**src/rtl/ex_pkg.sv**
```systemverilog
`default_nettype none
// ============================================================================
// Module      : ex_pkg
// Description : Shared definitions for the execute-stage controller.
//               Provides ALU op encodings, control-word bit indices and the
//               controller state encoding.
// Revision    : 1.0 - initial release
// ============================================================================
package ex_pkg;

    // ALU operation field, control word bits [3:2]
    localparam logic [1:0] ALU_ADD = 2'b01;
    localparam logic [1:0] ALU_SUB = 2'b10;

    // Control word single-bit fields
    localparam int EX_JSEL = 1;  // 0: imm-relative jump, 1: register jump
    localparam int EX_BIMM = 0;  // 0: B operand from R2, 1: from immediate

    // Controller states
    typedef enum logic [1:0] {
        RUN    = 2'd0,
        BUBBLE = 2'd1,
        HOLD   = 2'd2
    } ex_state_t;

endpackage : ex_pkg
`default_nettype wire

```
**src/rtl/ex_fwd_unit.sv**
```systemverilog
`default_nettype none
// ============================================================================
// Module      : ex_fwd_unit
// Description : Combinational operand forwarding for one EX source operand.
//               Selects the MEM result, else the WB data, else the value held
//               in the ID/EX register. Register 0 is never forwarded.
// Ports       : i_rs            - source register address of the EX operand
//               i_reg_val       - operand value held in ID/EX
//               i_mem_*         - MEM stage write enable / rd / result
//               i_wb_*          - WB stage write enable / rd / data
//               o_fwd_val       - forwarded operand
// Revision    : 1.0 - initial release
// ============================================================================
module ex_fwd_unit #(
    parameter int REG_W = 32,
    parameter int RA_W  = 5
) (
    input  logic [RA_W-1:0]  i_rs,
    input  logic [REG_W-1:0] i_reg_val,
    input  logic             i_mem_wen,
    input  logic [RA_W-1:0]  i_mem_rd,
    input  logic [REG_W-1:0] i_mem_result,
    input  logic             i_wb_wen,
    input  logic [RA_W-1:0]  i_wb_rd,
    input  logic [REG_W-1:0] i_wb_data,
    output logic [REG_W-1:0] o_fwd_val
);

    logic w_mem_hit;
    logic w_wb_hit;

    assign w_mem_hit = i_mem_wen && (i_mem_rd != '0) && (i_mem_rd == i_rs);
    assign w_wb_hit  = i_wb_wen  && (i_wb_rd  != '0) && (i_wb_rd  == i_rs);

    // MEM holds the younger result, so it wins over WB
    always_comb begin
        o_fwd_val = i_reg_val;
        if (w_mem_hit) begin
            o_fwd_val = i_mem_result;
        end else if (w_wb_hit) begin
            o_fwd_val = i_wb_data;
        end
    end

endmodule : ex_fwd_unit
`default_nettype wire

```
**src/rtl/ex_ctrl.sv**
```systemverilog
`default_nettype none
// ============================================================================
// Module      : ex_ctrl
// Description : Execute-stage controller. Owns the ID/EX pipeline register,
//               forwards MEM/WB results into the exec operands, inserts
//               load-use bubbles, redirects fetch on jumps, holds on
//               downstream back-pressure and counts stall/flush events.
// Ports       : clk, rst                 - clock, synchronous active-high reset
//               id_*                     - decode-side instruction fields
//               mem_*, wb_*              - MEM/WB write-back info for forwarding
//               mem_stall                - downstream back-pressure
//               ex_pc_jmp                - jump target computed by exec
//               ex_*                     - EX-stage control and operands
//               id_stall, flush          - IF/ID hold / kill
//               redirect, redirect_pc    - fetch redirect request and target
//               stall_cnt, flush_cnt     - saturating event counters
// Revision    : 1.0 - initial release
// ============================================================================
module ex_ctrl
    import ex_pkg::*;
#(
    parameter int REG_W = 32,
    parameter int RA_W  = 5,
    parameter int CNT_W = 16
) (
    input  logic             clk,
    input  logic             rst,
    input  logic             id_valid,
    input  logic             id_wen,
    input  logic             id_load,
    input  logic             id_jmp,
    input  logic [3:0]       id_ex,
    input  logic [RA_W-1:0]  id_rs1,
    input  logic [RA_W-1:0]  id_rs2,
    input  logic [RA_W-1:0]  id_rd,
    input  logic [REG_W-1:0] id_r1,
    input  logic [REG_W-1:0] id_r2,
    input  logic [REG_W-1:0] id_imm,
    input  logic [REG_W-1:0] id_pc_n,
    input  logic             mem_wen,
    input  logic             wb_wen,
    input  logic [RA_W-1:0]  mem_rd,
    input  logic [RA_W-1:0]  wb_rd,
    input  logic [REG_W-1:0] mem_result,
    input  logic [REG_W-1:0] wb_data,
    input  logic             mem_stall,
    input  logic [REG_W-1:0] ex_pc_jmp,
    output logic             ex_valid,
    output logic             ex_wen,
    output logic             ex_load,
    output logic [3:0]       ex_op,
    output logic [RA_W-1:0]  ex_rd,
    output logic [REG_W-1:0] ex_r1,
    output logic [REG_W-1:0] ex_r2,
    output logic [REG_W-1:0] ex_imm,
    output logic [REG_W-1:0] ex_pc_n,
    output logic             id_stall,
    output logic             flush,
    output logic             redirect,
    output logic [REG_W-1:0] redirect_pc,
    output logic [CNT_W-1:0] stall_cnt,
    output logic [CNT_W-1:0] flush_cnt
);

    localparam logic [CNT_W-1:0] c_cnt_one = {{(CNT_W-1){1'b0}}, 1'b1};

    ex_state_t        r_state;
    ex_state_t        w_state_nxt;

    // ID/EX pipeline register
    logic             r_ex_valid;
    logic             r_ex_wen;
    logic             r_ex_load;
    logic             r_ex_jmp;
    logic [3:0]       r_ex_op;
    logic [RA_W-1:0]  r_ex_rd;
    logic [RA_W-1:0]  r_ex_rs1;
    logic [RA_W-1:0]  r_ex_rs2;
    logic [REG_W-1:0] r_ex_r1;
    logic [REG_W-1:0] r_ex_r2;
    logic [REG_W-1:0] r_ex_imm;
    logic [REG_W-1:0] r_ex_pc_n;

    logic [CNT_W-1:0] r_stall_cnt;
    logic [CNT_W-1:0] r_flush_cnt;

    logic             w_jump;
    logic             w_load_use;
    logic             w_luse_take;
    logic             w_bubble;
    logic             w_id_stall;
    logic             w_flush;
    logic [REG_W-1:0] w_cap_r1;
    logic [REG_W-1:0] w_cap_r2;

    // A held jump must not redirect until back-pressure releases
    assign w_jump = r_ex_valid && r_ex_jmp && !mem_stall;

    // rs2 only matters when the B operand really comes from the register file
    assign w_load_use = r_ex_valid && r_ex_load && (r_ex_rd != '0) && id_valid &&
                        ((r_ex_rd == id_rs1) ||
                         ((r_ex_rd == id_rs2) && !id_ex[EX_BIMM]));

    // WB is writing the register file this cycle; bypass it into the capture
    assign w_cap_r1 = (wb_wen && (wb_rd != '0) && (wb_rd == id_rs1)) ? wb_data : id_r1;
    assign w_cap_r2 = (wb_wen && (wb_rd != '0) && (wb_rd == id_rs2)) ? wb_data : id_r2;

    // ------------------------------------------------------------------
    // State register
    // ------------------------------------------------------------------
    always_ff @(posedge clk) begin
        if (rst) begin
            r_state <= RUN;
        end else begin
            r_state <= w_state_nxt;
        end
    end

    // ------------------------------------------------------------------
    // Next-state logic. The release cycle out of HOLD re-checks load-use,
    // since the dependent instruction may still be waiting in ID.
    // ------------------------------------------------------------------
    always_comb begin
        w_state_nxt = r_state;
        case (r_state)
            RUN: begin
                if (mem_stall) begin
                    w_state_nxt = HOLD;
                end else if (w_luse_take) begin
                    w_state_nxt = BUBBLE;
                end
            end
            BUBBLE: begin
                w_state_nxt = RUN;
            end
            HOLD: begin
                if (mem_stall) begin
                    w_state_nxt = HOLD;
                end else if (w_luse_take) begin
                    w_state_nxt = BUBBLE;
                end else begin
                    w_state_nxt = RUN;
                end
            end
            default: begin
                w_state_nxt = RUN;
            end
        endcase
    end

    // ------------------------------------------------------------------
    // Control outputs: jump outranks load-use, back-pressure outranks both
    // ------------------------------------------------------------------
    always_comb begin
        w_flush     = w_jump;
        w_luse_take = w_load_use && !w_jump && !mem_stall;
        w_id_stall  = mem_stall || w_luse_take;
        w_bubble    = w_jump || w_luse_take;
    end

    // ------------------------------------------------------------------
    // ID/EX register: hold, bubble, or capture
    // ------------------------------------------------------------------
    always_ff @(posedge clk) begin
        if (rst || (!mem_stall && w_bubble)) begin
            r_ex_valid <= 1'b0;
            r_ex_wen   <= 1'b0;
            r_ex_load  <= 1'b0;
            r_ex_jmp   <= 1'b0;
            r_ex_op    <= '0;
            r_ex_rd    <= '0;
            r_ex_rs1   <= '0;
            r_ex_rs2   <= '0;
            r_ex_r1    <= '0;
            r_ex_r2    <= '0;
            r_ex_imm   <= '0;
            r_ex_pc_n  <= '0;
        end else if (!mem_stall) begin
            r_ex_valid <= id_valid;
            r_ex_wen   <= id_wen;
            r_ex_load  <= id_load;
            r_ex_jmp   <= id_jmp;
            r_ex_op    <= id_ex;
            r_ex_rd    <= id_rd;
            r_ex_rs1   <= id_rs1;
            r_ex_rs2   <= id_rs2;
            r_ex_r1    <= w_cap_r1;
            r_ex_r2    <= w_cap_r2;
            r_ex_imm   <= id_imm;
            r_ex_pc_n  <= id_pc_n;
        end
    end

    // ------------------------------------------------------------------
    // Saturating event counters
    // ------------------------------------------------------------------
    always_ff @(posedge clk) begin
        if (rst) begin
            r_stall_cnt <= '0;
            r_flush_cnt <= '0;
        end else begin
            if (w_id_stall && (r_stall_cnt != '1)) begin
                r_stall_cnt <= r_stall_cnt + c_cnt_one;
            end
            if (w_flush && (r_flush_cnt != '1)) begin
                r_flush_cnt <= r_flush_cnt + c_cnt_one;
            end
        end
    end

    // ------------------------------------------------------------------
    // EX operand forwarding
    // ------------------------------------------------------------------
    ex_fwd_unit #(
        .REG_W (REG_W),
        .RA_W  (RA_W)
    ) u_fwd_rs1 (
        .i_rs         (r_ex_rs1),
        .i_reg_val    (r_ex_r1),
        .i_mem_wen    (mem_wen),
        .i_mem_rd     (mem_rd),
        .i_mem_result (mem_result),
        .i_wb_wen     (wb_wen),
        .i_wb_rd      (wb_rd),
        .i_wb_data    (wb_data),
        .o_fwd_val    (ex_r1)
    );

    ex_fwd_unit #(
        .REG_W (REG_W),
        .RA_W  (RA_W)
    ) u_fwd_rs2 (
        .i_rs         (r_ex_rs2),
        .i_reg_val    (r_ex_r2),
        .i_mem_wen    (mem_wen),
        .i_mem_rd     (mem_rd),
        .i_mem_result (mem_result),
        .i_wb_wen     (wb_wen),
        .i_wb_rd      (wb_rd),
        .i_wb_data    (wb_data),
        .o_fwd_val    (ex_r2)
    );

    assign ex_valid    = r_ex_valid;
    assign ex_wen      = r_ex_wen;
    assign ex_load     = r_ex_load;
    assign ex_op       = r_ex_op;
    assign ex_rd       = r_ex_rd;
    assign ex_imm      = r_ex_imm;
    assign ex_pc_n     = r_ex_pc_n;
    assign id_stall    = w_id_stall;
    assign flush       = w_flush;
    assign redirect    = w_flush;
    assign redirect_pc = ex_pc_jmp;
    assign stall_cnt   = r_stall_cnt;
    assign flush_cnt   = r_flush_cnt;

endmodule : ex_ctrl
`default_nettype wire

```
**config.mk**
```make
export PLATFORM = asap7
export DESIGN_NAME = ex_ctrl
export DESIGN_NICKNAME = d
export VERILOG_FILES = /design/src/rtl/ex_pkg.sv /design/src/rtl/ex_fwd_unit.sv /design/src/rtl/ex_ctrl.sv
export SDC_FILE = /design/constraint.sdc
export NUM_CORES = 1
export LEC_CHECK = 0
export BUFFER_PORTS_ARGS = -buffer_cell BUFx2_ASAP7_75t_R
export CELL_PAD_IN_SITES_DETAIL_PLACEMENT = 0
export CELL_PAD_IN_SITES_GLOBAL_PLACEMENT = 1
export CORE_AREA = 1 1 21.2 21.4
export CORNER = TC
export DETAILED_ROUTE_END_ITERATION = 12
export DIE_AREA = 0 0 22.2 22.4
export PLACE_DENSITY_LB_ADDON = 0.1
export SYNTH_ARGS = -nofsm -noshare
export SYNTH_HDL_FRONTEND = slang
export SYNTH_SLANG_ARGS = --single-unit
```
**constraint.sdc**
```tcl
# times in ps, capacitances in fF
create_clock -name clk -period 355 [get_ports clk]
set_input_delay 17.75 -clock clk [delete_from_list [all_inputs] [get_ports clk]]
set_output_delay 17.75 -clock clk [all_outputs]
set_load 5 [all_outputs]
```
== Word-level counts from Yosys, hierarchy flattened ==
Index checks and enable logic that the tools add are counted.

* Register bits after elaboration: 183
* Input bits: 262
* Output and inout bits: 207
* Word-level logic and storage cells: 62

* Add/sub/neg operators: 2
* Equality and inequality tests: 10
* Multiplexer cells: 6
* Reductions and logical operators: 30

{| class="wikitable"
|+ Operator list
! kind !! number
|-
| 2-to-1 mux 32 bit || 6
|-
| equality test 5 bit || 8
|-
| adder 16 x 1 -> 16 bit (second input constant) || 2
|-
| != test 16 bit (second input constant) || 2
|-
| logical AND 1 bit || 20
|-
| nonzero test 5 bit || 3
|-
| logical OR 1 bit || 4
|-
| logical NOT 1 bit || 3
|}

== Depth between registers and ports, before layout ==
Gate-level depths: netlist of the first run.

* Depth after elaboration: 9
* Depth in mapped cells: 8
* Depth with buffers taken out: 7

== Modules after synthesis ==
A second synthesis of the first run with hierarchy kept.

* Cell total of the unflattened synthesis: 1421
* Area total of the unflattened synthesis: 172.481 µm²

{| class="wikitable"
|+ Modules (own cells, without submodules)
! module !! instances !! cells each !! area an instance (µm²) !! sequential area each (µm²)
|-
| ex_ctrl || 1 || 1063 || 128.566 || 53.363
|-
| ex_fwd_unit || 2 || 179 || 21.957 || 0.000
|}

== Least setup slack after synthesis of the first run ==
Ideal clock, no wire load.

* Path kind: reg2reg
* Start point: register r_ex_rd[4], in the netlist ex_rd[4]
* End point: register r_ex_r2[15]
* Setup time: 6.8 ps
* Arrival time: 300.7 ps
* Data required time: 348.2 ps
* Path slack: 47.5 ps
* Cell stages (with the launch flop): 8
* Path buffers: 2
* Clock period less this slack: 307.5 ps
* Cell sequence: DFFHQNx1 INVx1 AO222x2 OA21x2 OA211x2 BUFx3 BUFx3 OA211x2

* Word-level cells in the longest chain between the ends: 9
* Elaborated cells between the ends (all ways): 13
* Those cells by class: eq/ne: 2; reduce/logical: 11

{| class="wikitable"
|+ Ends and longest elaborated chain
! element !! RTL line !! source
|-
| start: declaration || ex_ctrl.sv:76 || <nowiki>logic [RA_W-1:0] r_ex_rd;</nowiki>
|-
| start signal: assignment || ex_ctrl.sv:184 || <nowiki>r_ex_rd <= id_rd;</nowiki>
|-
| equality test 5 bit / nonzero test 5 bit (equally long branches) || ex_ctrl.sv:102, ex_ctrl.sv:100 ||
|-
| logical AND 1 bit (on tied branches) || ex_ctrl.sv:102, ex_ctrl.sv:100 ||
|-
| logical OR 1 bit / logical AND 1 bit (equally long branches) || ex_ctrl.sv:101, ex_ctrl.sv:100 ||
|-
| logical AND 1 bit * || ex_ctrl.sv:100 || <nowiki>assign w_load_use = r_ex_valid && r_ex_load && (r_ex_rd != '0) && id_valid &&</nowiki>
|-
| logical AND 1 bit * (2 in a row) || ex_ctrl.sv:156 || <nowiki>w_luse_take = w_load_use && !w_jump && !mem_stall;</nowiki>
|-
| logical OR 1 bit * || ex_ctrl.sv:158 || <nowiki>w_bubble = w_jump || w_luse_take;</nowiki>
|-
| logical AND 1 bit * || ex_ctrl.sv:165 || <nowiki>if (rst || (!mem_stall && w_bubble)) begin</nowiki>
|-
| logical OR 1 bit * || ex_ctrl.sv:165 ||
|-
| end signal: assignment || ex_ctrl.sv:188 || <nowiki>r_ex_r2 <= w_cap_r2;</nowiki>
|-
| end: declaration || ex_ctrl.sv:80 || <nowiki>logic [REG_W-1:0] r_ex_r2;</nowiki>
|}

Mark *: on every way between the ends. The rest lies on a longest branch, timed or not.
A chain may end at the register's enable or synchronous reset.

== Worst setup path after layout of the first run ==
* Start point: register r_ex_rs2[1]
* End point: output ex_r2[26]

* Word-level cells in the longest chain between the ends: 4
* Elaborated cells between the ends (all ways): 6
* Those cells by class: eq/ne: 2; mux: 2; reduce/logical: 2

{| class="wikitable"
|+ Ends and longest elaborated chain
! element !! RTL line !! source
|-
| start: declaration || ex_ctrl.sv:78 || <nowiki>logic [RA_W-1:0] r_ex_rs2;</nowiki>
|-
| start signal: assignment || ex_ctrl.sv:186 || <nowiki>r_ex_rs2 <= id_rs2;</nowiki>
|-
| equality test 5 bit || ex_fwd_unit.sv:33 || <nowiki>assign w_wb_hit = i_wb_wen && (i_wb_rd != '0) && (i_wb_rd == i_rs);</nowiki>
|-
| logical AND 1 bit || ex_fwd_unit.sv:33 ||
|-
| 2-to-1 mux 32 bit || ex_fwd_unit.sv:40 || <nowiki>end else if (w_wb_hit) begin</nowiki>
|-
| 2-to-1 mux 32 bit * || ex_fwd_unit.sv:38 || <nowiki>if (w_mem_hit) begin</nowiki>
|-
| end: declaration || ex_ctrl.sv:54 || <nowiki>output logic [REG_W-1:0] ex_r2,</nowiki>
|}

Marked as above.

==> reports/metrics.cfg, run 1 <==
[route]
routed_wl_mm=4.96
routedWlPerCell_um=2.33
drcViolationCount=0
drtIter0Drc=434
firstDrtPassIters=6
via_per_inst=6.97
ant_nets=0
num_vias=14900

[grt]
grt_util_all_layers_pct=11.6
grt_pass1_vias=13900
grt_max_degree=162
overflow=0
grt_pass1_wl_mm=7.30

[die]
die-area_um2=497
boundaryPins=469
fp-row-count=75
start_util_pct=37.5
die_h_um=22.4
core_area_um2=408
die_w_um=22.2

[cells_and_area]
area.growth.synth_to_final_pct=48.0
final_nets=2231
drive_gt1_share_pct=64.3
fin_area_um2=226
mostFrequentLayoutCell=BUFx2
antenna_cells=0
final_cell_mix=BUFx2 (720), DFFHQNx1 (183), OA211x2 (163), INVx1 (117), OR2x2 (87)
fin_cells=2132
final_util_pct=55.5

[placement]
dp_hpwl_mm=3.29
gp_congestion=0.555
place_ws_ps=23.9
dpl.cell_count=1688
dpl_cell_area_um2=180
numPortBuffers=404

[worst_setup_path]
critPathTopFamily=buffers and inverters
worst-r2r-cell-count=8
reg2reg_slack_ps=8
worstSetupPathType=flop to primary output
path_cells=XOR2x2 -> AND3x1 -> AND4x1 -> BUFx6f -> BUFx12f -> NOR2x1 -> AO221x1 -> OA21x2 -> BUFx6f
crit_path_start_kind=flop
cpMaxStageDelayCell=DFFHQNx1
critPathLaunch=r_ex_rs2[1]$_SDFFE_PP0N_
crit_buf_inv=3
path_common_cell=BUFx6f
required_ps=337
timing.rr.start=ex_rd[4]$_SDFFE_PP0N_
cp_slowest_stage_delay_ps=62
cp-end-kind=primary output
critPathMaxFanout=14
rr_endpoint=r_ex_r1[2]$_SDFFE_PP0N_
cp.arrival_ps=392

[synth]
synth_cells=1237
netlist-cell-type-count=31
synth.area.top_cells=DFFHQNx1 (35%), OA211x2 (12%), AO221x1 (6.0%)
avgSynthCellArea_um2=0.124
synth.top_cell.area_share_pct=34.9
synth.net_count=1499
seq_area_frac_synth_pct=34.9
yosys_warnings=1
synth_area_um2=153
ys_ff_latch=183
synth_area_leader_cell=DFFHQNx1

[outcome]
violations=negative setup slack
status=complete, but fails checks

[sta]
finalSetupViolCount=64
whs_ps=11.6
hold_viol=0
timing.fmax_mhz=2440
rsz0062_at_grt=yes
fin_crit_ps=410
period_share_pct=115
slew_viol_final=0
worst_pin_slew_ps=262
max_slew_margin_pct=18.0
tns_ps=-2924
setup_slack_ps=-54.5
clock_skew_ps=6.59

[cts]
cts_tree=done
cts_buffer_depth=2
cts_made_buffers=17
clockRootBuffer=BUFx4
clock_latency_ps=89
h-tree-depth=4
clock_sinks=183
clkTransAtPathRegs_ps=19

[pwr]
power_density_mw_per_mm2=8000
max-vdd-ir-drop_mv=3.43
totalPowerFinal_mw=1.81
leakagePower_nw=218

[worst_hold_path]
hold_class=primary input to flop
min_from=id_pc_n[27]
min_path_cells=5
hold_end=ex_pc_n[27]$_SDFFE_PP0N_

[flow_run]
cap_viol_max_count=0

==> synthesized netlist by cell type <==
master	n
AND2x2	7
AND3x1	80
AND3x2	1
AND4x1	2
AND5x1	6
AO21x1	69
AO21x2	1
AO221x1	63
AO222x2	1
AO31x2	2
AO32x1	1
AOI21x1	2
AOI221x1	1
BUFx2	125
BUFx3	13
BUFx6f	3
DFFHQNx1	183
INVx1	119
NAND2x1	83
NOR2x1	64
NOR3x1	1
OA211x2	163
OA21x2	69
OAI21x1	14
OAI22x1	1
OR2x2	87
OR3x1	18
OR4x1	12
OR5x1	5
XNOR2x2	21
XOR2x2	20
==> state kept, by name, summed over array words and instances, names as in the netlist <==
register / flops
r_ex_rs2: 5
ex_valid: 1
r_ex_jmp: 1
ex_wen: 1
flush_cnt: 16
r_ex_rs1: 5
ex_load: 1
ex_pc_n: 32
ex_op: 4
r_ex_r1: 32
stall_cnt: 16
ex_imm: 32
r_ex_r2: 32
ex_rd: 5
==> routing by layer <==
layer	up-vias	wire, µm	track usage, %
M7	-	0	0
M5	22	279	4.60
M4	269	619	5.43
M3	998	2230	21.7
M6	2	12	0.305
M1	5773	-	-
M2	7804	1820	25.2
==> kinds of logic (layout without fill, tap and decap cells) <==
family / after synthesis / in the layout / share of synthesized area, %
AO/OA/AOI/OAI: 387 / 387 / 29.0
AND/OR/NAND/NOR: 366 / 366 / 21.4
buffers and inverters: 260 / 1005 / 10.4
flip-flops: 183 / 183 / 34.9
XOR/XNOR: 41 / 41 / 4.30
==> report_power, final <==
part           switching [mW]  total [mW]  leakage (nW)  internal, mW
logic                   0.239       0.541           168         0.301
clock network           0.252       0.596          9.35         0.343
registers              0.0246       0.674          41.3         0.649
==> final cells by class <==
cell class	count	area, µm²
Clock buffer	26	5.66
Sequential cell	183	53.4
Fill cell	2343	182
Timing Repair Buffer	854	71.9
Tap cell	150	4.37
Multi-Input combinational cell	794	84.3
Inverter	119	5.23
Clock inverter	6	1.28
==> timing repair <==
item | 4_1_cts | 5_1_grt
resized for setup | 219 | 39
endpoints found under the hold margin | 168 | 18
setup endpoints to repair | 65 | 150
hold buffers | 348 | 34
cloned | 4 | 7
pin swaps | 1 | 10
setup buffers | 13 | 7
==> tightest hold or removal path, delay by kind of cell <==
family	cells	cell delay [ps]
AND/OR/NAND/NOR	1	16
buffers and inverters	3	43
AO/OA/AOI/OAI	1	22
==> worst max path at each step <==
stage                     slack [ps]  depth (start not counted)                        to
after floorplan                   47                          7  r_ex_r2[15]$_SDFFE_PP0N_
after global placement            27                          8                  ex_r1[3]
after detailed placement          24                          8                  ex_r1[4]
after CTS                        -64                          9                  ex_r2[9]
after global routing             -71                          9                 ex_r2[26]
final                            -55                          9                 ex_r2[26]
(Power assumes the default switching activity.)
==> run 2, diff against run 1 <==
--- a/constraint.sdc
+++ b/constraint.sdc
@@ -4,2 +4,2 @@
 set_output_delay 17.75 -clock clk [all_outputs]
-set_load 5 [all_outputs]
+set_load 1 [all_outputs]
==> run 2 against run 1 <==
Net effect: the flow finishes with violations (max-slew violations, negative setup slack); clock-buffer cell count down 1; via count is 0.42% higher; wire length decreased by 0.77%; hold slack got worse by 5.5 ps; total power down 9.3%.
==> reports/metrics.cfg, run 2 (same netlist as run 1, synthesis figures left out) <==
[worst_setup_path]
cp.arrival_ps=389  ; -2 ps
cp-end-kind=primary output
critPathMaxFanout=9  ; -5
required_ps=337  ; about the same
crit_path_start_kind=flop
timing.rr.start=ex_rd[4]$_SDFFE_PP0N_
worstSetupPathType=flop to primary output
critPathLaunch=r_ex_rs2[2]$_SDFFE_PP0N_

[cts]
cts_tree=done
clkTransAtPathRegs_ps=18  ; about the same
clock_latency_ps=88  ; about the same
h-tree-depth=4  ; unchanged
clock_sinks=183  ; unchanged
clockRootBuffer=BUFx4
cts_made_buffers=17  ; unchanged
cts_buffer_depth=2  ; unchanged

[cells_and_area]
antenna_cells=0  ; unchanged
fin_cells=2124  ; -0.38%
num-fill-cells=2323  ; -0.85%
seq_area_um2=53.4  ; unchanged
final_nets=2226  ; -0.22%
final_cell_mix=BUFx2 (758), DFFHQNx1 (183), OA211x2 (163), INVx1 (117), OR2x2 (87)
drive_gt1_share_pct=64.8  ; +0.51 points
fin_area_um2=220  ; -2.9%
area.growth.synth_to_final_pct=43.7
mostFrequentLayoutCell=BUFx2
final_util_pct=53.8  ; -1.6 points
multi_input_area_um2=85.0  ; +0.85%

[sta]
rsz0062_at_grt=yes
hold_viol=0  ; unchanged
period_share_pct=115  ; -0.65 points
setup_slack_ps=-52.2  ; +2.32 ps
whs_ps=6.11  ; -5.51 ps
timing.fmax_mhz=2460  ; +0.57%
clock_skew_ps=5.35  ; -1.25 ps
worst_pin_slew_ps=391  ; +129 ps
slew_viol_final=92  ; +92
tns_ps=-2881  ; +43.1 ps
finalSetupViolCount=64  ; unchanged
fin_crit_ps=407  ; -2.32 ps
max_slew_margin_pct=-22.2  ; -40 points

[route]
wl_m2_mm=1.75  ; -3.8%
firstDrtPassIters=4  ; -2
via_per_inst=7.03  ; +0.80%
num_vias=14900  ; +0.42%
wl_m4_um=657  ; +6.1%
routed_wl_mm=4.92  ; -0.77%
drcViolationCount=0  ; unchanged
routedWlPerCell_um=2.32  ; -0.39%
ant_nets=0  ; unchanged
wl_m3_mm=2.21  ; -0.58%
drtIter0Drc=471  ; +8.5%

[die]
die_w_um=22.2  ; unchanged
core_area_um2=408  ; unchanged
fp-row-count=75  ; unchanged
start_util_pct=37.5  ; unchanged
die_h_um=22.4  ; unchanged
die-area_um2=497  ; unchanged
boundaryPins=469  ; unchanged

[flow_run]
cap_viol_max_count=0  ; unchanged

[worst_hold_path]
min_from=id_rs1[1]
hold_class=primary input to flop

[grt]
grt_max_degree=127  ; -22%
overflow=0  ; unchanged
grt_pass1_vias=14100  ; +0.72%
grt_util_all_layers_pct=11.7  ; +0.13 points
grt_pass1_wl_mm=7.36  ; +0.82%

[placement]
numPortBuffers=404  ; unchanged
gp_congestion=0.562  ; +1.2%
dpl.cell_count=1686  ; -0.12%
dp_hpwl_mm=3.26  ; -0.71%
dpl_cell_area_um2=180  ; -0.16%
place_ws_ps=8.46  ; -15.5 ps

[pwr]
leakagePower_nw=205  ; -5.9%
power_density_mw_per_mm2=7480  ; -6.6%
totalPowerFinal_mw=1.64  ; -9.3%
max-vdd-ir-drop_mv=3.44  ; +0.19%

[outcome]
violations=max-slew violations, negative setup slack
status=complete, but fails checks

## run 2: cell types whose count changed in the layout (fill, tap and decap cells not counted), sizes merged
cell and change:
BUF -6, CKINVDC -3, INV +1
## run 2: repair_timing
item | CTS | global route
hold buffers | 350 | 28
setup buffers | 18 | 3
resized for setup | 78 | 22
setup endpoints to repair | 74 | 97
endpoints found under the hold margin | 166 | 15
gates cloned | 9 | 1
pin swaps | 5 | 3
## run 2: critical path: stages, from the launching register on
cell and delay, ps:
DFFHQNx1 61, XOR2x2 38, AND3x1 23, AND4x2 40, BUFx6f 27, BUFx12f 24
NOR2x1 10, AO221x1 33, OA21x2 19, BUFx2 19
## run 2: final timing paths
kind / endpoint / slack [ps] / depth (start not counted)
setup / recovery: ex_r2[13] / -52 / 9
hold / removal: r_ex_rs1[1]$_SDFFE_PP0N_ / 6 / 4
setup reg to reg: r_ex_r2[10]$_SDFFE_PP0N_ / 19 / 6
hold reg to reg: flush_cnt[14]$_SDFFE_PP0P_ / 54 / 1
## run 2: layout make-up
| class | instances | area share, % |
|---|---|---|
| clock buffers | 25 | 2.25 |
| clock inverters | 4 | 0.166 |
| well taps | 150 | 1.99 |
| inverters | 119 | 2.38 |
| repair buffers | 849 | 30.2 |
| flip-flops and latches | 183 | 24.3 |
| multi-input cells | 794 | 38.7 |
## run 2: per-layer routing
| metal | GRT usage [%] | vias up | part of all wire [%] |
|---|---|---|---|
| M4 | 5.40 | 298 | 13 |
| M3 | 22.3 | 1103 | 45 |
| M5 | 4.63 | 22 | 5.8 |
| M6 | 0.305 | 2 | 0.24 |
| M7 | 0 | - | 0 |
| M1 | - | 5760 | - |
| M2 | 25.2 | 7746 | 36 |
## run 2: report_power, final
part	internal, mW	total, mW	switching (mW)	leakage [nW]
clock	0.293	0.524	0.231	7.78
combinational	0.272	0.442	0.169	156
sequential	0.650	0.676	0.0251	41.3
==> run 3, diff against run 2 <==
- CELL_PAD_IN_SITES_DETAIL_PLACEMENT: 0 -> 1
- CELL_PAD_IN_SITES_GLOBAL_PLACEMENT: 1 -> 2
- CORE_AREA: 1 1 21.2 21.4 -> 1 1 24.7 24.9
- DIE_AREA: 0 0 22.2 22.4 -> 0 0 25.7 25.9
- SYNTH_HIERARCHICAL: unset -> 1
- SYNTH_MINIMUM_KEEP_SIZE: unset -> 0
==> run 3 against run 2 <==
Net effect: the run ends with negative setup slack unresolved; critical path depth shrank 2; final cell count grew 3.8%; sequential share of layout area shrank 1.3 points; maximum frequency grew 4.8%; via count grew 8.7%; global-route usage shrank 0.65 points; combinational power grew 8.1%; hold slack lost 2.1 ps.
==> reports/metrics.cfg, run 3 <==
[die]
die-area_um2=666  ; +34%
die_w_um=25.7  ; +16%
die_h_um=25.9  ; +16%
fp-row-count=88  ; +17%
core_area_um2=562  ; +38%
boundaryPins=469  ; unchanged
start_util_pct=30.7  ; -6.8 points

[route]
via_per_inst=7.36  ; +4.7%
routedWlPerCell_um=2.88  ; +24%
routed_wl_mm=6.34  ; +29%
num_vias=16200  ; +8.7%
firstDrtPassIters=4  ; unchanged
ant_nets=0  ; unchanged
drtIter0Drc=381  ; -19%
drcViolationCount=0  ; unchanged

[flow_run]
cap_viol_max_count=0  ; unchanged

[cts]
clock_latency_ps=90  ; +2 ps
cts_tree=done
h-tree-depth=4  ; unchanged
cts_made_buffers=17  ; unchanged
clockRootBuffer=BUFx8
clkTransAtPathRegs_ps=15  ; -3 ps
cts_buffer_depth=2  ; unchanged
clock_sinks=183  ; unchanged

[cells_and_area]
mostFrequentLayoutCell=BUFx2
final_cell_mix=BUFx2 (623), INVx1 (186), DFFHQNx1 (183), OA211x2 (158), OR2x2 (93)
num-fill-cells=3736  ; +61%
final_nets=2277  ; +2.3%
antenna_cells=0  ; unchanged
drive_gt1_share_pct=60.0  ; -4.8 points
area.growth.synth_to_final_pct=34.4

[pwr]
max-vdd-ir-drop_mv=3.07  ; -11%
totalPowerFinal_mw=1.86  ; +14%
power_density_mw_per_mm2=8040  ; +7.6%
leakagePower_nw=213  ; +3.9%

[worst_setup_path]
worst-r2r-cell-count=6  ; unchanged
worstSetupPathType=flop to primary output
crit_buf_inv=3  ; unchanged
cpMaxStageDelayCell=OR5x2
critPathMaxFanout=11  ; +2
cp.arrival_ps=371  ; -19 ps
cp-end-kind=primary output
path_cells=INVx2 -> XOR2x2 -> OR5x2 -> NOR2x2 -> BUFx12f -> OA31x2 -> BUFx3
cp_slowest_stage_delay_ps=68  ; +8 ps
crit_path_start_kind=flop
critPathTopFamily=simple AND/OR/NAND/NOR gates
required_ps=337  ; about the same
path_depth=7  ; -2

[placement]
dp_hpwl_mm=4.51  ; +38%
gp_congestion=0.564  ; +0.50%
numPortBuffers=404  ; unchanged

[grt]
overflow=0  ; unchanged
grt_pass1_vias=15000  ; +7.1%
grt_util_all_layers_pct=11.1  ; -0.65 points
grt_max_degree=189  ; +49%
grt_pass1_wl_mm=9.03  ; +23%

[sta]
period_share_pct=109  ; -5.3 points
worst_pin_slew_ps=227  ; -164 ps
rsz0062_at_grt=yes
timing.fmax_mhz=2570  ; +4.8%
clock_skew_ps=15.2  ; +9.86 ps
finalSetupViolCount=64  ; unchanged
tns_ps=-1822  ; +1059 ps
hold_viol=0  ; unchanged
max_slew_margin_pct=28.9  ; +51 points
whs_ps=4.00  ; -2.11 ps
fin_crit_ps=388  ; -18.8 ps
setup_slack_ps=-33.4  ; +18.8 ps
slew_viol_final=0  ; -100%

[worst_hold_path]
min_path_cells=5  ; +1
hold_class=primary input to flop

[synth]
avgSynthCellArea_um2=0.121  ; -1.7%
synth_area_um2=172  ; +13%
synth.area.top_cells=DFFHQNx1 (31%), OA211x2 (11%), OA31x2 (8.1%)
synth_cells=1421  ; +15%
synth_area_leader_cell=DFFHQNx1
synth.top_cell.area_share_pct=30.9  ; -4.0 points
yosys-top-cells-count=INVx1 (193), DFFHQNx1 (183), OA211x2 (158)
yosys_warnings=34  ; +33
seq_area_frac_synth_pct=30.9  ; -4.0 points
ys_ff_latch=183  ; unchanged
synth.net_count=1683  ; +12%
netlist-cell-type-count=32  ; +3.2%
synth_async_sr_flop_share_pct=0  ; unchanged
synth-main-ff-cell=DFFHQNx1
synth.most_common_cell=INVx1

[outcome]
violations=negative setup slack
status=complete, but fails checks

[run 3: final timing paths]
| kind | startpoint | to | slack, ps |
|---|---|---|---|
| worst max-delay path | r_ex_rs2[1]$_SDFFE_PP0N_ | ex_r2[10] | -33 |
| worst min-delay path | rst | stall_cnt[15]$_SDFFE_PP0P_ | 4 |
| worst max register to register | ex_rd[4]$_SDFFE_PP0N_ | r_ex_r1[6]$_SDFFE_PP0N_ | 17 |
| worst min register to register | stall_cnt[15]$_SDFFE_PP0P_ | stall_cnt[15]$_SDFFE_PP0P_ | 58 |
[run 3: kinds of logic (layout without fill, tap and decap cells)]
kind of cell           after synthesis  in the layout  synth area share (%)
XOR/XNOR                            42             42                  3.92
flip-flops                         183            183                  30.9
buffers and inverters              356            963                  12.1
AND/OR/NAND/NOR                    452            452                  24.8
AO/OA/AOI/OAI                      388            388                  28.2
[run 3: routing by layer]
| layer | global-route usage, % | wire (µm) | up-vias |
|---|---|---|---|
| M2 | 23.5 | 2460 | 8721 |
| M1 | - | - | 6143 |
| M4 | 5.86 | 686 | 314 |
| M6 | 0.0651 | 2 | 8 |
| M5 | 4.75 | 380 | 24 |
| M7 | 0 | 2 | - |
| M3 | 20.4 | 2810 | 1019 |
[run 3: power by group]
group	total, mW	internal, mW	leakage (nW)	switching, mW
clock	0.715	0.425	12.1	0.290
sequential	0.671	0.652	41.3	0.0188
combinational	0.478	0.262	160	0.216
total	1.86	1.34	213	0.525
[run 3: area by class of cell]
type                            count  area (µm²)  area share, %
Clock buffer                       23        6.78           2.92
Timing Repair Buffer              738        57.9           25.0
Multi-Input combinational cell    882        98.2           42.4
Clock inverter                      9        1.85          0.799
Tap cell                          176        5.13           2.21
Inverter                          193        8.54           3.69
Sequential cell                   183        53.4           23.0
[run 3: timing repair]
item	CTS	global route
endpoints found under the hold margin	155	22
gates cloned	3	5
pin swaps	17	27
setup buffers	3	4
hold buffers	247	25
endpoints found under the setup margin	65	65
resized for setup	67	29
[run 3: worst reg2reg max path: cells and delay by family (launching register included)]
family          cells  stage delay [ps]
flops               1               65
xor+xnor            1               41
simple gates        1               46
compound gates      3              130
buf+inv             1               39
[run 3: stage by stage]
step                setup WS [ps]  instance area (µm²)  cells  util, %
floorplan                    47.9                  172   1421        -
global placement             34.5                  199   1884     35.5
detailed placement           34.2                  199   1884     35.5
CTS                         -39.8                  228   2169     40.6
global route                -50.1                  232   2204     41.2
finish                      -33.4                  232   2204     41.2
